[src/rtl/ram_rmw_pkg.sv]
// Shared definitions for the RAM read-modify-write master.
// Contents: RAM geometry constants, controller state enum and the latched
// request payload struct. No ports.
package ram_rmw_pkg;

  localparam int unsigned RAM_WORD_W                = 64;
  localparam int unsigned RAM_ADDR_W                = 36;
  localparam int unsigned RAM_BE_W                  = RAM_WORD_W / 8;
  localparam int unsigned RAM_LSB_W                 = 3;
  localparam int unsigned RAM_WIDX_W                = RAM_ADDR_W - RAM_LSB_W;
  localparam int unsigned RAM_MEMORY_SIZE_IN_DWORDS = 32768;

  typedef enum logic [2:0] {
    IDLE = 3'd0,
    RD   = 3'd1,
    CAP  = 3'd2,
    WR   = 3'd3,
    RSP  = 3'd4
  } state_t;

  // Request as held for the duration of one transaction (word index only,
  // the byte offset within the word is irrelevant to the RAM).
  typedef struct packed {
    logic                  write;
    logic [RAM_WIDX_W-1:0] widx;
    logic [RAM_WORD_W-1:0] wdata;
    logic [RAM_BE_W-1:0]   be;
  } req_t;

endpackage

[src/rtl/ram_rmw_master_if.sv]
// Client request/response handshake plus RAM pin bundle.
// Modports:
//   master - the controller: takes req_*/rsp_ready/mem_data_out,
//            drives req_ready/rsp_*/mem_* towards client and RAM.
//   slave  - the environment (client + RAM): the mirror image.
interface ram_rmw_master_if;
  import ram_rmw_pkg::*;

  logic                  req_valid;
  logic                  req_ready;
  logic                  req_write;
  logic [RAM_ADDR_W-1:0] req_addr;
  logic [RAM_WORD_W-1:0] req_wdata;
  logic [RAM_BE_W-1:0]   req_be;

  logic                  rsp_valid;
  logic                  rsp_ready;
  logic [RAM_WORD_W-1:0] rsp_data;
  logic                  rsp_err;

  logic                  mem_clock_enable;
  logic [RAM_ADDR_W-1:0] mem_addr;
  logic                  mem_write_enab;
  logic [RAM_WORD_W-1:0] mem_data_in;
  logic [RAM_WORD_W-1:0] mem_data_out;

  modport master (
    input  req_valid, req_write, req_addr, req_wdata, req_be,
    input  rsp_ready, mem_data_out,
    output req_ready, rsp_valid, rsp_data, rsp_err,
    output mem_clock_enable, mem_addr, mem_write_enab, mem_data_in
  );

  modport slave (
    output req_valid, req_write, req_addr, req_wdata, req_be,
    output rsp_ready, mem_data_out,
    input  req_ready, rsp_valid, rsp_data, rsp_err,
    input  mem_clock_enable, mem_addr, mem_write_enab, mem_data_in
  );

endinterface

[src/rtl/ram_byte_merge.sv]
// Combinational 8-lane byte merge: lanes with be=1 take new_word, the rest
// keep old_word.
// Ports: old_word (in), new_word (in), be (in), merged_c (out, comb).
module ram_byte_merge
  import ram_rmw_pkg::*;
(
  input  logic [RAM_WORD_W-1:0] old_word,
  input  logic [RAM_WORD_W-1:0] new_word,
  input  logic [RAM_BE_W-1:0]   be,
  output logic [RAM_WORD_W-1:0] merged_c
);

  for (genvar i = 0; i < RAM_BE_W; i++) begin : g_lane
    assign merged_c[8*i +: 8] = be[i] ? new_word[8*i +: 8] : old_word[8*i +: 8];
  end

endmodule

[src/rtl/ram_rmw_master.sv]
// RAM read-modify-write master: turns byte-granular client requests into
// 64-bit one-cycle-latency RAM accesses; every write is a READ then a merged
// WRITE.
// Ports:
//   clock, reset_n (async, active-low)
//   bus (ram_rmw_master_if.master): req_* / rsp_* client handshake and
//       mem_* RAM pins.
// Parameter: MEM_DWORDS - RAM depth in 64-bit words; larger word indices
//   return rsp_err without touching the RAM.
// Build option: RAM_RMW_BYPASS_EN - full-word writes (be=8'hFF) skip the read.
// All outputs are registered; mem_* are decoded from the next state so they
// line up with the state they belong to.
module ram_rmw_master
  import ram_rmw_pkg::*;
#(
  parameter int unsigned MEM_DWORDS = RAM_MEMORY_SIZE_IN_DWORDS
) (
  input logic               clock,
  input logic               reset_n,
  ram_rmw_master_if.master  bus
);

  state_t                state;
  state_t                state_next;

  req_t                  req_in;
  req_t                  req_q;
  logic                  accept;
  logic                  in_range;

  logic [RAM_WORD_W-1:0] merged_c;
  logic [RAM_WORD_W-1:0] wbuf_q;
  logic [RAM_WORD_W-1:0] wbuf_next;
  logic [RAM_WIDX_W-1:0] widx_next;
  logic                  latch_req;
  logic                  err_set;
  logic                  cap_read;
  logic                  mem_active_next;

  logic                  req_ready_q;
  logic                  rsp_valid_q;
  logic [RAM_WORD_W-1:0] rsp_data_q;
  logic                  rsp_err_q;
  logic                  mem_ce_q;
  logic                  mem_we_q;
  logic [RAM_ADDR_W-1:0] mem_addr_q;
  logic [RAM_WORD_W-1:0] mem_din_q;

  // Byte offset bits carry no meaning for a word-wide RAM.
  logic                  unused_addr_lsb;
  assign unused_addr_lsb = ^bus.req_addr[RAM_LSB_W-1:0];

  assign req_in = '{
    write: bus.req_write,
    widx:  bus.req_addr[RAM_ADDR_W-1:RAM_LSB_W],
    wdata: bus.req_wdata,
    be:    bus.req_be
  };

  // req_ready_q is only high in IDLE (and not in the first cycle after reset).
  assign accept   = bus.req_valid & req_ready_q;
  assign in_range = req_in.widx < RAM_WIDX_W'(MEM_DWORDS);

  ram_byte_merge u_merge (
    .old_word (bus.mem_data_out),
    .new_word (req_q.wdata),
    .be       (req_q.be),
    .merged_c (merged_c)
  );

  // State register.
  always_ff @(posedge clock or negedge reset_n) begin
    if (!reset_n) begin
      state <= IDLE;
    end else begin
      state <= state_next;
    end
  end

  // Next-state decode plus next values for the word index and write buffer.
  always_comb begin
    state_next = state;
    widx_next  = req_q.widx;
    wbuf_next  = wbuf_q;
    latch_req  = 1'b0;
    err_set    = 1'b0;
    cap_read   = 1'b0;
    unique case (state)
      IDLE: begin
        if (accept) begin
          latch_req = 1'b1;
          widx_next = req_in.widx;
          if (!in_range) begin
            err_set    = 1'b1;
            state_next = RSP;
          end
`ifdef RAM_RMW_BYPASS_EN
          else if (req_in.write && (req_in.be == '1)) begin
            wbuf_next  = req_in.wdata;
            state_next = WR;
          end
`endif
          else begin
            state_next = RD;
          end
        end
      end
      RD: begin
        state_next = CAP;
      end
      CAP: begin
        if (req_q.write) begin
          wbuf_next  = merged_c;
          state_next = WR;
        end else begin
          cap_read   = 1'b1;
          state_next = RSP;
        end
      end
      WR: begin
        state_next = RSP;
      end
      RSP: begin
        if (bus.rsp_ready) begin
          state_next = IDLE;
        end
      end
      default: begin
        state_next = IDLE;
      end
    endcase
  end

  assign mem_active_next = (state_next == RD) || (state_next == WR);

  // Request latch, write buffer and all registered outputs.
  always_ff @(posedge clock or negedge reset_n) begin
    if (!reset_n) begin
      req_q       <= '0;
      wbuf_q      <= '0;
      req_ready_q <= 1'b0;
      rsp_valid_q <= 1'b0;
      rsp_data_q  <= '0;
      rsp_err_q   <= 1'b0;
      mem_ce_q    <= 1'b0;
      mem_we_q    <= 1'b0;
      mem_addr_q  <= '0;
      mem_din_q   <= '0;
    end else begin
      if (latch_req) begin
        req_q <= req_in;
      end
      wbuf_q      <= wbuf_next;
      req_ready_q <= (state_next == IDLE);
      rsp_valid_q <= (state_next == RSP);
      mem_ce_q    <= mem_active_next;
      mem_we_q    <= (state_next == WR);
      mem_addr_q  <= mem_active_next ? {widx_next, {RAM_LSB_W{1'b0}}} : '0;
      mem_din_q   <= (state_next == WR) ? wbuf_next : '0;

      if (err_set) begin
        rsp_err_q <= 1'b1;
      end else if ((state == RSP) && bus.rsp_ready) begin
        rsp_err_q <= 1'b0;
      end

      // Reads report the RAM word; writes report the word actually stored.
      if (cap_read) begin
        rsp_data_q <= bus.mem_data_out;
      end else if (state == WR) begin
        rsp_data_q <= wbuf_q;
      end
    end
  end

  assign bus.req_ready        = req_ready_q;
  assign bus.rsp_valid        = rsp_valid_q;
  assign bus.rsp_data         = rsp_data_q;
  assign bus.rsp_err          = rsp_err_q;
  assign bus.mem_clock_enable = mem_ce_q;
  assign bus.mem_write_enab   = mem_we_q;
  assign bus.mem_addr         = mem_addr_q;
  assign bus.mem_data_in      = mem_din_q;

endmodule

[src/flat_wrapper.sv]
// flat-port wrapper written by rule: the top's interface ports become plain ports
module ram_rmw_master_flat import ram_rmw_pkg::*;
#(
  parameter int unsigned MEM_DWORDS = RAM_MEMORY_SIZE_IN_DWORDS
)
  (clock, reset_n, bus_req_valid, bus_req_write, bus_req_addr, bus_req_wdata, bus_req_be, bus_rsp_ready, bus_mem_data_out, bus_req_ready, bus_rsp_valid, bus_rsp_data, bus_rsp_err, bus_mem_clock_enable, bus_mem_addr, bus_mem_write_enab, bus_mem_data_in);
  ram_rmw_master_if bus_i ();
  input logic clock;
  input logic reset_n;
  input wire logic [$bits(bus_i.req_valid)-1:0] bus_req_valid;
  input wire logic [$bits(bus_i.req_write)-1:0] bus_req_write;
  input wire logic [$bits(bus_i.req_addr)-1:0] bus_req_addr;
  input wire logic [$bits(bus_i.req_wdata)-1:0] bus_req_wdata;
  input wire logic [$bits(bus_i.req_be)-1:0] bus_req_be;
  input wire logic [$bits(bus_i.rsp_ready)-1:0] bus_rsp_ready;
  input wire logic [$bits(bus_i.mem_data_out)-1:0] bus_mem_data_out;
  output wire logic [$bits(bus_i.req_ready)-1:0] bus_req_ready;
  output wire logic [$bits(bus_i.rsp_valid)-1:0] bus_rsp_valid;
  output wire logic [$bits(bus_i.rsp_data)-1:0] bus_rsp_data;
  output wire logic [$bits(bus_i.rsp_err)-1:0] bus_rsp_err;
  output wire logic [$bits(bus_i.mem_clock_enable)-1:0] bus_mem_clock_enable;
  output wire logic [$bits(bus_i.mem_addr)-1:0] bus_mem_addr;
  output wire logic [$bits(bus_i.mem_write_enab)-1:0] bus_mem_write_enab;
  output wire logic [$bits(bus_i.mem_data_in)-1:0] bus_mem_data_in;
  assign bus_i.req_valid = bus_req_valid;
  assign bus_i.req_write = bus_req_write;
  assign bus_i.req_addr = bus_req_addr;
  assign bus_i.req_wdata = bus_req_wdata;
  assign bus_i.req_be = bus_req_be;
  assign bus_i.rsp_ready = bus_rsp_ready;
  assign bus_i.mem_data_out = bus_mem_data_out;
  assign bus_req_ready = bus_i.req_ready;
  assign bus_rsp_valid = bus_i.rsp_valid;
  assign bus_rsp_data = bus_i.rsp_data;
  assign bus_rsp_err = bus_i.rsp_err;
  assign bus_mem_clock_enable = bus_i.mem_clock_enable;
  assign bus_mem_addr = bus_i.mem_addr;
  assign bus_mem_write_enab = bus_i.mem_write_enab;
  assign bus_mem_data_in = bus_i.mem_data_in;
  ram_rmw_master #(.MEM_DWORDS(MEM_DWORDS)) u_core (.clock(clock), .reset_n(reset_n), .bus(bus_i));
endmodule
[config.mk]
export PLATFORM = ihp-sg13g2
export DESIGN_NAME = ram_rmw_master_flat
export DESIGN_NICKNAME = d
export VERILOG_FILES = /design/src/rtl/ram_rmw_pkg.sv /design/src/rtl/ram_rmw_master_if.sv /design/src/rtl/ram_byte_merge.sv /design/src/rtl/ram_rmw_master.sv /design/src/flat_wrapper.sv
export SDC_FILE = /design/constraint.sdc
export NUM_CORES = 1
export LEC_CHECK = 0
export BUFFER_PORTS_ARGS = -buffer_cell sg13g2_buf_4
export CAP_MARGIN = 30
export CORE_MARGIN = 20
export CORE_UTILIZATION = 53
export DETAILED_ROUTE_END_ITERATION = 10
export PLACE_DENSITY = 0.82
export SLEW_MARGIN = 0
export SYNTH_ARGS = -nofsm -noshare
export SYNTH_HDL_FRONTEND = slang
export SYNTH_SLANG_ARGS = --single-unit
[constraint.sdc]
create_clock -name clock -period 1.2 [get_ports clock]
set_input_delay 0.12 -clock clock [delete_from_list [all_inputs] [get_ports clock]]
set_output_delay 0.12 -clock clock [all_outputs]
set_load 0.005 [all_outputs]
==> impl_metrics.json, run 1 <==
{
  "synth_top_area_share_pct": 68.1,
  "cp.arrival_ns": 1.39,
  "fp.dieArea_mm2": 0.0645,
  "cp-startpoint": "bus_req_addr[34]",
  "r2r-start": "u_core.state[1]",
  "peakVddDrop_v": 0.0334,
  "crit_slowest_cell": "dlygate4sd3_1",
  "synth_top_cell_by_area": "dfrbpq_1",
  "synth_cell_types": 25,
  "cts_root_buf": "buf_8",
  "grt_pass1_wl_mm": 92.6,
  "drv_fanout": 0,
  "synth_area_leaders": "dfrbpq_1 (68%), mux2_1 (5.5%), a22oi_1 (4.3%)",
  "final_util_pct": 78.1,
  "cellPowerDensity_mw_per_mm2": 921,
  "setup_violations": 4,
  "synthTopCellsByCount": "dfrbpq_1 (337), nand2_1 (105), a22oi_1 (97)",
  "core_mm2": 0.0444,
  "crit_chain": "dlygate4sd3_1, buf_4, nor4_2, nand3_1, or3_2, buf_2, a22oi_1",
  "dr_wl_metal3_mm": 25.8,
  "synthCells": 1106,
  "grt_max_degree": 9,
  "cts.path.max_buffers": 3,
  "antenna_found_initial": 0,
  "whs_ns": 0.0202,
  "relSlewSlack_pct": 89.8,
  "drive_above_1_share_pct": 29.0,
  "wl_metal4_mm": 2.84,
  "ys_seq_elements": 337,
  "rows": 55,
  "violations": "negative setup slack",
  "vias": 11095,
  "clkSinkCount": 337,
  "nets": 1911,
  "die_w_um": 254,
  "drt_wl_total_mm": 63.5,
  "cp-endpoint": "u_core.bus.mem_addr[30]",
  "tap_cells": 0,
  "outcome": "finished with violations",
  "maxCapViolations": 0,
  "path_class": "input pin to register",
  "path_max_fanout": 8,
  "cts-htree-levels": 3,
  "dp_cells": 1552,
  "io_pins": 346,
  "avgRoutedWirePerCell_um": 36.5,
  "p_total_mw": 32.0,
  "tightest_slew_ns": 0.256,
  "cts_tree": "built",
  "r2r_end": "u_core.bus.rsp_data[40]",
  "critPathRequiredTime_ns": 1.38,
  "post_dp_cell_area_mm2": 0.0300,
  "worst_slack_ns": -0.0154,
  "drc_errors": 0,
  "path_depth": 7,
  "tns_ns": -0.0348,
  "slowest_delay_ns": 0.38,
  "viasPerCell": 6.38,
  "hold_path.class": "input pin to register",
  "clkTransAtPathRegs_ns": 0.03,
  "reg2regPathDepth": 6,
  "clkLatencyLatePin_ns": 0.32,
  "ys_warn_count": 1,
  "report.final.slew_viol_count": 0,
  "num-fill-cells": 1446,
  "start_kind": "input pin",
  "initial_utilization_pct": 54.6,
  "hold_viol_final": 0,
  "grt_overflow_total": 0,
  "place_ws_ns": -0.180,
  "gp_congestion": 0.596,
  "final_cell_count_no_fill": 1739,
  "synth_area_per_cell_um2": 21.9,
  "min_period_over_period_pct": 101,
  "die_y_um": 254,
  "cpLargestDelayFamily": "buffers and inverters",
  "synth_area_mm2": 0.0243,
  "post-dp-hpwl_mm": 43.4,
  "area_growth_pct": 43.0,
  "wl_metal2_mm": 34.9,
  "skew_ns": 0.00978,
  "final_area_mm2": 0.0347,
  "max_freq_mhz": 823,
  "crit_buf_inv": 3,
  "synth_flop_cell": "dfrbpq_1",
  "rsz0062_at_grt": "true",
  "drtIter0Drc": 994,
  "yosysSeqAreaShare_pct": 68.1,
  "antennaDiodeCount": 0,
  "grt_pass1_vias": 11282,
  "endpoint_kind": "register",
  "ant_nets": 0,
  "cts_buffers": 52,
  "dr.pass1.iters": 5,
  "yosysMostFrequentCell": "dfrbpq_1",
  "rrSetupSlack_ns": 0.03,
  "io_buffers": 339,
  "fin_crit_ns": 1.22,
  "grt_use_total_pct": 12.6,
  "power_leakage_nw": 1000
}
## sequential cells by signal (all words and copies together) (netlist names)
name	cells
u_core.req_q	106
u_core.bus.mem_data_in	64
u_core.bus.rsp_data	64
u_core.wbuf_q	64
u_core.bus.mem_addr	33
u_core.bus.mem_clock_enable	1
u_core.bus.mem_write_enab	1
u_core.bus.req_ready	1
u_core.bus.rsp_err	1
u_core.bus.rsp_valid	1
u_core.state	1
## worst register-to-register path, stage by stage, from the launching register on
cell,delay [ns]
dfrbpq_1,0.22
nor2b_2,0.17
and2_1,0.14
buf_2,0.15
buf_2,0.17
a22oi_1,0.12
o21ai_1,0.07
## how the worst min path moves through the flow
stage	startpoint	end	slack, ns	depth (start not counted)
4_1_cts	bus_mem_data_out[40]	u_core.bus.rsp_data[40]	0.000007	3
6_report	bus_req_wdata[23]	u_core.req_q[31]	0.02	2
3_3_place_gp	u_core.req_q[89]	u_core.bus.mem_addr[20]	0.27	2
2_1_floorplan	reset_n	u_core.bus.mem_addr[10]	0.22	0
3_5_place_dp	u_core.req_q[99]	u_core.req_q[99]	0.28	2
5_1_grt	bus_mem_data_out[1]	u_core.bus.rsp_data[1]	0.002	3
## cell families after synthesis
logic type	share of synthesized area, %
flops	68.1
compound gates	12.6
simple gates	8.35
buf+inv	5.51
mux	5.46
other cells	0.0299
## report_power, final
group          switching [mW]  internal (mW)
Sequential              0.740           17.3
Clock                    3.34           6.45
Combinational            1.93           2.15
Total                    6.01           25.9
## area by class of cell
class,count,area (µm²),share of cell area [%]
Clock buffer,58,2430,7.02
Clock inverter,1,5.44,0.0157
Inverter,67,365,1.05
Multi-Input combinational cell,620,6480,18.7
Sequential cell,337,16500,47.6
Tie cell,3,21.8,0.0627
Timing Repair Buffer,653,8880,25.6
## cell usage in the layout, fill, tap and decap left out, types with 49 or more instances in the layout
master / instances
nand2_1: 101
buf_1: 99
buf_4: 362
buf_16: 49
o21ai_1: 66
inv_1: 68
dlygate4sd3_1: 125
a21o_1: 64
mux2_1: 73
nor2_1: 65
nor2b_1: 65
buf_2: 49
dfrbpq_1: 336
a21oi_1: 65
a22oi_1: 97
## metal layers
metal / up-vias / part of all wire (%) / global-route usage [%]
Metal5: - / 0.054 / 0
Metal1: 5302 / - / -
Metal3: 392 / 41 / 17.9
Metal4: 13 / 4.5 / 0.637
Metal2: 5388 / 55 / 33.6
## timing repair
item | CTS | global route
hold endpoints to repair | 153 | 4
pin swaps | 1 | 6
hold buffers | 122 | 3
endpoints found under the setup margin | 18 | 147
gates resized for setup | 6 | 32
setup buffers | 0 | 3
No activity file was read; power rests on OpenSTA's default activity.
==> run 2, diff against run 1 <==
Settings changed: ABC_AREA set to 1, ABC_CLOCK_PERIOD_IN_PS set to 1200, CORE_UTILIZATION 53 to 54, PLACE_DENSITY 0.82 to 0.83.
==> run 2 against run 1 <==
Net effect: the flow now finishes without violations; wire length shrank 6.0%; sequential power is essentially flat; count of clock-buffer cells in the layout is the same; critical path type is now register to register; critical endpoint is now u_core.bus.rsp_data[20]; largest cell class unchanged.
==> impl_metrics.json, run 2 <==
{
  "outcome": "complete, no violations",
  "skew_ns": 0.0120,
  "cpLargestDelayFamily": "compound AO/OA/AOI/OAI gates",
  "cts_root_buf": "buf_8",
  "min_to": "u_core.req_q[14]",
  "io_buffers": 339,
  "slowest_delay_ns": 0.20,
  "path_class": "register to register",
  "clkLatencyLatePin_ns": 0.32,
  "max_freq_mhz": 838,
  "cts.path.max_buffers": 3,
  "r2r-start": "u_core.bus.rsp_valid",
  "yosysSeqAreaShare_pct": 66.8,
  "cts_tree": "built",
  "antennaDiodeCount": 0,
  "io_pins": 346,
  "tightest_slew_ns": 0.270,
  "busiest_layer": "Metal2",
  "crit_chain": "nand2b_2, nor2_1, buf_8, buf_1, a22oi_1, o21ai_1",
  "setup_violations": 0,
  "post-dp-hpwl_mm": 42.3,
  "viasPerCell": 6.16,
  "largest_reg_flops": 106,
  "cp.arrival_ns": 1.34,
  "antenna_found_initial": 0,
  "synth_cell_types": 24,
  "synth_comb_area_leader": "compound AO/OA/AOI/OAI gates",
  "dp_cells": 1556,
  "fin_crit_ns": 1.19,
  "ys_warn_count": 1,
  "report.final.slew_viol_count": 0,
  "synthSimpleGateAreaFrac_pct": 7.45,
  "drt_wl_total_mm": 59.7,
  "synth.area.mux_share_pct": 5.29,
  "p_total_mw": 32.4,
  "yosysMostFrequentCell": "dfrbpq_1",
  "hold_path.class": "input pin to register",
  "grt_overflow_total": 0,
  "cellPowerDensity_mw_per_mm2": 940,
  "most-common-layout-cells": "buf_4 (360), dfrbpq_1 (335), inv_1 (107)",
  "hold_viol_final": 0,
  "area_growth_pct": 39.8,
  "nets": 1897,
  "grt_use_total_pct": 11.9,
  "synth_area_mm2": 0.0247,
  "synthXorXnorAreaFrac_pct": 0,
  "start_kind": "register",
  "grt_max_degree": 9,
  "synth_area_per_cell_um2": 22.2,
  "synth_compound_area_share_pct": 13.4,
  "peakVddDrop_v": 0.0122,
  "rows": 55,
  "crit_slowest_cell": "dfrbpq_2",
  "rsz0062_at_grt": "true",
  "grt_pass1_wl_mm": 88.1,
  "ant_nets": 0,
  "grt_pass1_vias": 11020,
  "dr.pass1.iters": 4,
  "synth_flop_cell": "dfrbpq_1",
  "critPathRequiredTime_ns": 1.35,
  "hold_depth": 2,
  "initial_utilization_pct": 55.6,
  "use_metal4_pct": 0.489,
  "drc_errors": 0,
  "power_leakage_nw": 1010,
  "synthTopCellsByCount": "dfrbpq_1 (337), inv_1 (106), a21oi_1 (102)",
  "cts_buffers": 52,
  "crit_buf_inv": 2,
  "clkTransAtPathRegs_ns": 0.03,
  "grt_use_metal2_pct": 31.3,
  "endpoint_kind": "register",
  "avgRoutedWirePerCell_um": 34.6,
  "path_depth": 6,
  "ys_seq_elements": 337,
  "drive_above_1_share_pct": 32.3,
  "cts-htree-levels": 3,
  "path_max_fanout": 8,
  "final_common_cell": "buf_4",
  "r2r_end": "u_core.bus.rsp_data[20]",
  "reg2regPathDepth": 6,
  "synthCells": 1115,
  "die_y_um": 254,
  "largest_register": "u_core.req_q",
  "die_w_um": 254,
  "vias": 10633,
  "synth_top_area_share_pct": 66.8,
  "rrSetupSlack_ns": 0.007,
  "final_cell_count_no_fill": 1725,
  "maxCapViolations": 0,
  "drv_fanout": 0,
  "tap_cells": 0,
  "final_area_mm2": 0.0345,
  "core_mm2": 0.0444,
  "clkSinkCount": 337,
  "fp.dieArea_mm2": 0.0645,
  "drtIter0Drc": 626,
  "gr-usage-metal3_pct": 17.4,
  "synth_area_leaders": "dfrbpq_1 (67%), mux2_1 (5.3%), a21oi_1 (3.7%)",
  "post_dp_cell_area_mm2": 0.0302,
  "min_period_over_period_pct": 99.4,
  "holdCritStartpoint": "bus_req_wdata[6]",
  "gp_congestion": 0.583,
  "synth_top_cell_by_area": "dfrbpq_1",
  "relSlewSlack_pct": 89.2
}
## run 2: changes by cell type after synthesis, sizes merged, moves of 4 or more
cell | before | now
a22oi | 97 | 64
o21ai | 66 | 96
a21oi | 65 | 102
nand2 | 105 | 9
nor2 | 69 | 79
nor3 | 0 | 4
nor4 | 4 | 0
inv | 67 | 108
nand2b | 1 | 32
## run 2: worst max path at each step
stage	start	end	slack [ns]
5_1_grt	u_core.bus.rsp_valid	u_core.bus.rsp_data[20]	-0.04
3_3_place_gp	u_core.bus.mem_clock_enable	u_core.req_q[60]	0.09
2_1_floorplan	u_core.bus.rsp_valid	u_core.wbuf_q[15]	0.24
4_1_cts	u_core.bus.rsp_valid	u_core.wbuf_q[58]	0.006
3_5_place_dp	u_core.bus.rsp_valid	u_core.wbuf_q[16]	-0.08
6_report	u_core.bus.rsp_valid	u_core.bus.rsp_data[20]	0.007
## run 2: repair_timing
action / CTS / global route
resized for setup: 6 / 30
hold buffers: 102 / 2
setup buffers: 2 / 4
pin swaps: 1 / 5
endpoints found under the setup margin: 11 / 107
hold endpoints to repair: 102 / 2
## run 2: logic make-up (layout without fill, tap and decap cells)
logic type / after synthesis / in the layout
AOI/OAI and AO/OA: 326 / 326
buffers and inverters: 186 / 794
DFF: 337 / 337
muxes: 72 / 72
other: 1 / 3
and+or+nand+nor: 193 / 193
## run 2: power breakdown
part,switching (mW),internal (mW),total [mW]
sequential,0.734,17.7,18.4
combinational,2.06,2.26,4.32
clock,3.29,6.45,9.74
## run 2: per-layer routing
metal	part of all wire [%]	wire, µm
Metal2	55	32900
Metal3	41	24600
Metal4	3.6	2160
Metal5	0	0
## run 2: per-stage QoR
step	hold slack (ns)	util, %	setup slack [ns]	setup TNS, ns
6_report	0.0189	77.8	0.00696	0
5_1_grt	0.000522	77.8	-0.0387	-0.104
4_1_cts	0.000183	77.3	0.00609	0
3_5_place_dp	0.291	68.0	-0.0796	-0.337
3_3_place_gp	0.291	67.9	0.0920	0
2_1_floorplan	0.217	-	0.243	0
## run 2: layout make-up
cell class                 count  area (µm²)
sequential                   337       16500
fill                        1461        9870
timing repair buffer         627        8500
multi-input combinational    591        6470
clock buffer                  58        2430
inverter                     108         595
tie                            3        21.8
clock inverter                 1        5.44
==> run 3, diff against run 2 <==
Settings changed: ABC_CLOCK_PERIOD_IN_PS 1200 to 1000, CORE_UTILIZATION 54 to 48, PLACE_DENSITY 0.83 to 0.78.
Clock period 1.2 ns to 1 ns, I/O delays scaled along.
==> run 3 against run 2 <==
Net effect: the run now ends with negative setup slack unresolved; global-route usage fell by 0.70 points; utilization fell by 1.4 points; via count rose by 7.0%; cell area rose by 12%; critical endpoint is now u_core.bus.mem_addr[34].
==> impl_metrics.json, run 3 (synthesized netlist as in run 2, its figures left out) <==
{
  "r2r-start": "u_core.bus.rsp_valid",
  "use_metal4_pct": 0.458,
  "grt_pass1_vias": 11571,
  "avgRoutedWirePerCell_um": 36.2,
  "die_w_um": 267,
  "min_period_over_period_pct": 116,
  "rows": 59,
  "viasPerCell": 6.19,
  "start_kind": "register",
  "report.final.slew_viol_count": 0,
  "rsz0062_at_grt": "true",
  "drive_above_1_share_pct": 35.4,
  "drtIter0Drc": 655,
  "cts_tree": "built",
  "setup_violations": 262,
  "clkPwrFrac_pct": 29.1,
  "multi_input_area_mm2": 0.00657,
  "internal_power_mw": 32.5,
  "cp-startpoint": "u_core.bus.rsp_valid",
  "grt_overflow_total": 0,
  "outcome": "finished with violations",
  "rrSetupSlack_ns": -0.16,
  "path_class": "register to register",
  "grt_pass1_wl_mm": 92.3,
  "dr.pass1.iters": 4,
  "clkTransAtPathRegs_ns": 0.03,
  "worst_slack_ns": -0.162,
  "crit_chain": "nor3_2, nand2_2, buf_8, buf_1, buf_2, buf_8, o21ai_1, a21oi_2",
  "antennaDiodeCount": 0,
  "post_dp_cell_area_mm2": 0.0307,
  "cts.path.max_buffers": 3,
  "grt_use_metal2_pct": 29.3,
  "fin_crit_ns": 1.16,
  "drc_errors": 0,
  "drv_fanout": 0,
  "grt_use_total_pct": 11.2,
  "final_common_cell": "buf_4",
  "fp.dieArea_mm2": 0.0712,
  "path_max_fanout": 7,
  "gr-usage-metal3_pct": 16.4,
  "cp-endpoint": "u_core.bus.mem_addr[34]",
  "skew_ns": 0.0139,
  "switchingPower_mw": 7.79,
  "post-dp-hpwl_mm": 42.9,
  "pwr-share-comb_pct": 16.0,
  "grt_max_degree": 9,
  "area_growth_pct": 56.2,
  "peakVddDrop_v": 0.0129,
  "clkLatencyLatePin_ns": 0.32,
  "cts_buffers": 52,
  "busiest_layer": "Metal2",
  "num-fill-cells": 1641,
  "gp_congestion": 0.590,
  "critPathRequiredTime_ns": 1.18,
  "tightest_slew_ns": 0.278,
  "maxCapViolations": 0,
  "largest_register": "u_core.req_q",
  "whs_ns": 0.0181,
  "core_mm2": 0.0505,
  "drt_wl_total_mm": 66.5,
  "die_y_um": 267,
  "r2r_end": "u_core.bus.mem_addr[34]",
  "hold_viol_final": 0,
  "final_area_mm2": 0.0386,
  "cts_root_buf": "buf_8",
  "cts-htree-levels": 3,
  "clkSinkCount": 337,
  "slowest_delay_ns": 0.19,
  "antenna_found_initial": 0,
  "endpoint_kind": "register",
  "power_frac_seq_pct": 54.9,
  "io_pins": 346,
  "nets": 2010,
  "violations": "negative setup slack",
  "swShare_pct": 19.3,
  "largest_reg_flops": 106,
  "initial_utilization_pct": 48.9,
  "cellPowerDensity_mw_per_mm2": 1040,
  "most-common-layout-cells": "buf_4 (353), dfrbpq_1 (335), dlygate4sd3_1 (138)",
  "vias": 11376,
  "power_leakage_nw": 1250,
  "reg2regPathDepth": 8,
  "hold_path.class": "input pin to register",
  "crit_path_frequent_cell": "buf_8",
  "crit_slowest_cell": "dfrbpq_2",
  "ant_nets": 0,
  "max_freq_mhz": 861,
  "relSlewSlack_pct": 88.9,
  "register_area_mm2": 0.0165,
  "cp.arrival_ns": 1.34,
  "tap_cells": 0,
  "io_buffers": 339
}
[run 3: cell count changes in the layout (fill, tap and decap cells not counted), sizes merged]
cell         delta
buf            +79
dlygate4sd3    +34
[run 3: area by class of cell]
| cell class | count | share of cell area (%) |
|---|---|---|
| Clock inverter | 1 | 0.0141 |
| Inverter | 108 | 1.54 |
| Clock buffer | 58 | 6.31 |
| Multi-Input combinational cell | 591 | 17.0 |
| Timing Repair Buffer | 740 | 32.3 |
| Tie cell | 3 | 0.0564 |
| Sequential cell | 337 | 42.8 |
[run 3: timing repair]
| item | 4_1_cts | 5_1_grt |
|---|---|---|
| endpoints found under the hold margin | 138 | 1 |
| gates resized for setup | 115 | 133 |
| setup buffers | 13 | 54 |
| gates cloned | 0 | 0 |
| pin swaps | 7 | 65 |
| setup endpoints to repair | 238 | 315 |
| hold buffers | 137 | 1 |
[run 3: per-stage QoR]
step	total power, mW	setup WS, ns	utilization (%)	setup TNS (ns)	cells
after floorplan	25.1	0.0429	-	0	1117
after global placement	26.8	-0.0664	60.7	-2.56	1576
after detailed placement	27.1	-0.364	60.8	-17.65	1578
after CTS	39.7	-0.0633	72.2	-3.75	1787
after global routing	41.4	-0.210	76.4	-33.70	1838
final	40.3	-0.162	76.4	-19.26	1838
[run 3: how the worst min path moves through the flow]
stage	start	end	slack (ns)	cells after the start
after floorplan	reset_n	u_core.bus.mem_addr[10]	0.20	0
after global placement	u_core.bus.rsp_data[1]	u_core.bus.rsp_data[1]	0.29	2
after detailed placement	u_core.bus.rsp_data[29]	u_core.bus.rsp_data[29]	0.29	2
after CTS	bus_req_addr[5]	u_core.bus.mem_addr[5]	0.00006	3
after global routing	bus_mem_data_out[17]	u_core.bus.rsp_data[17]	-0.02	3
final	bus_mem_data_out[17]	u_core.bus.rsp_data[17]	0.02	3
[run 3: power by group through the flow]
stage	sequential (mW)	clock, mW	combinational, mW
finish	22.1	11.7	6.44
global route	22.3	12.2	6.94
CTS	22.0	11.7	5.94
detailed placement	22.2	0	4.92
global placement	22.1	0	4.74
floorplan	21.8	0	3.32
[run 3: layer usage]
metal,vias up,wire (µm)
Metal4,0,2870
Metal2,5498,37600
Metal3,384,26100
Metal1,5494,-
Metal5,-,0
[run 3: worst max-delay path, delay by kind of cell, from the launching register on]
| kind | cells | cell delay [ns] |
|---|---|---|
| AND/OR/NAND/NOR | 2 | 0.20 |
| buffers and inverters | 4 | 0.39 |
| flip-flops | 1 | 0.19 |
| AO/OA/AOI/OAI | 2 | 0.25 |
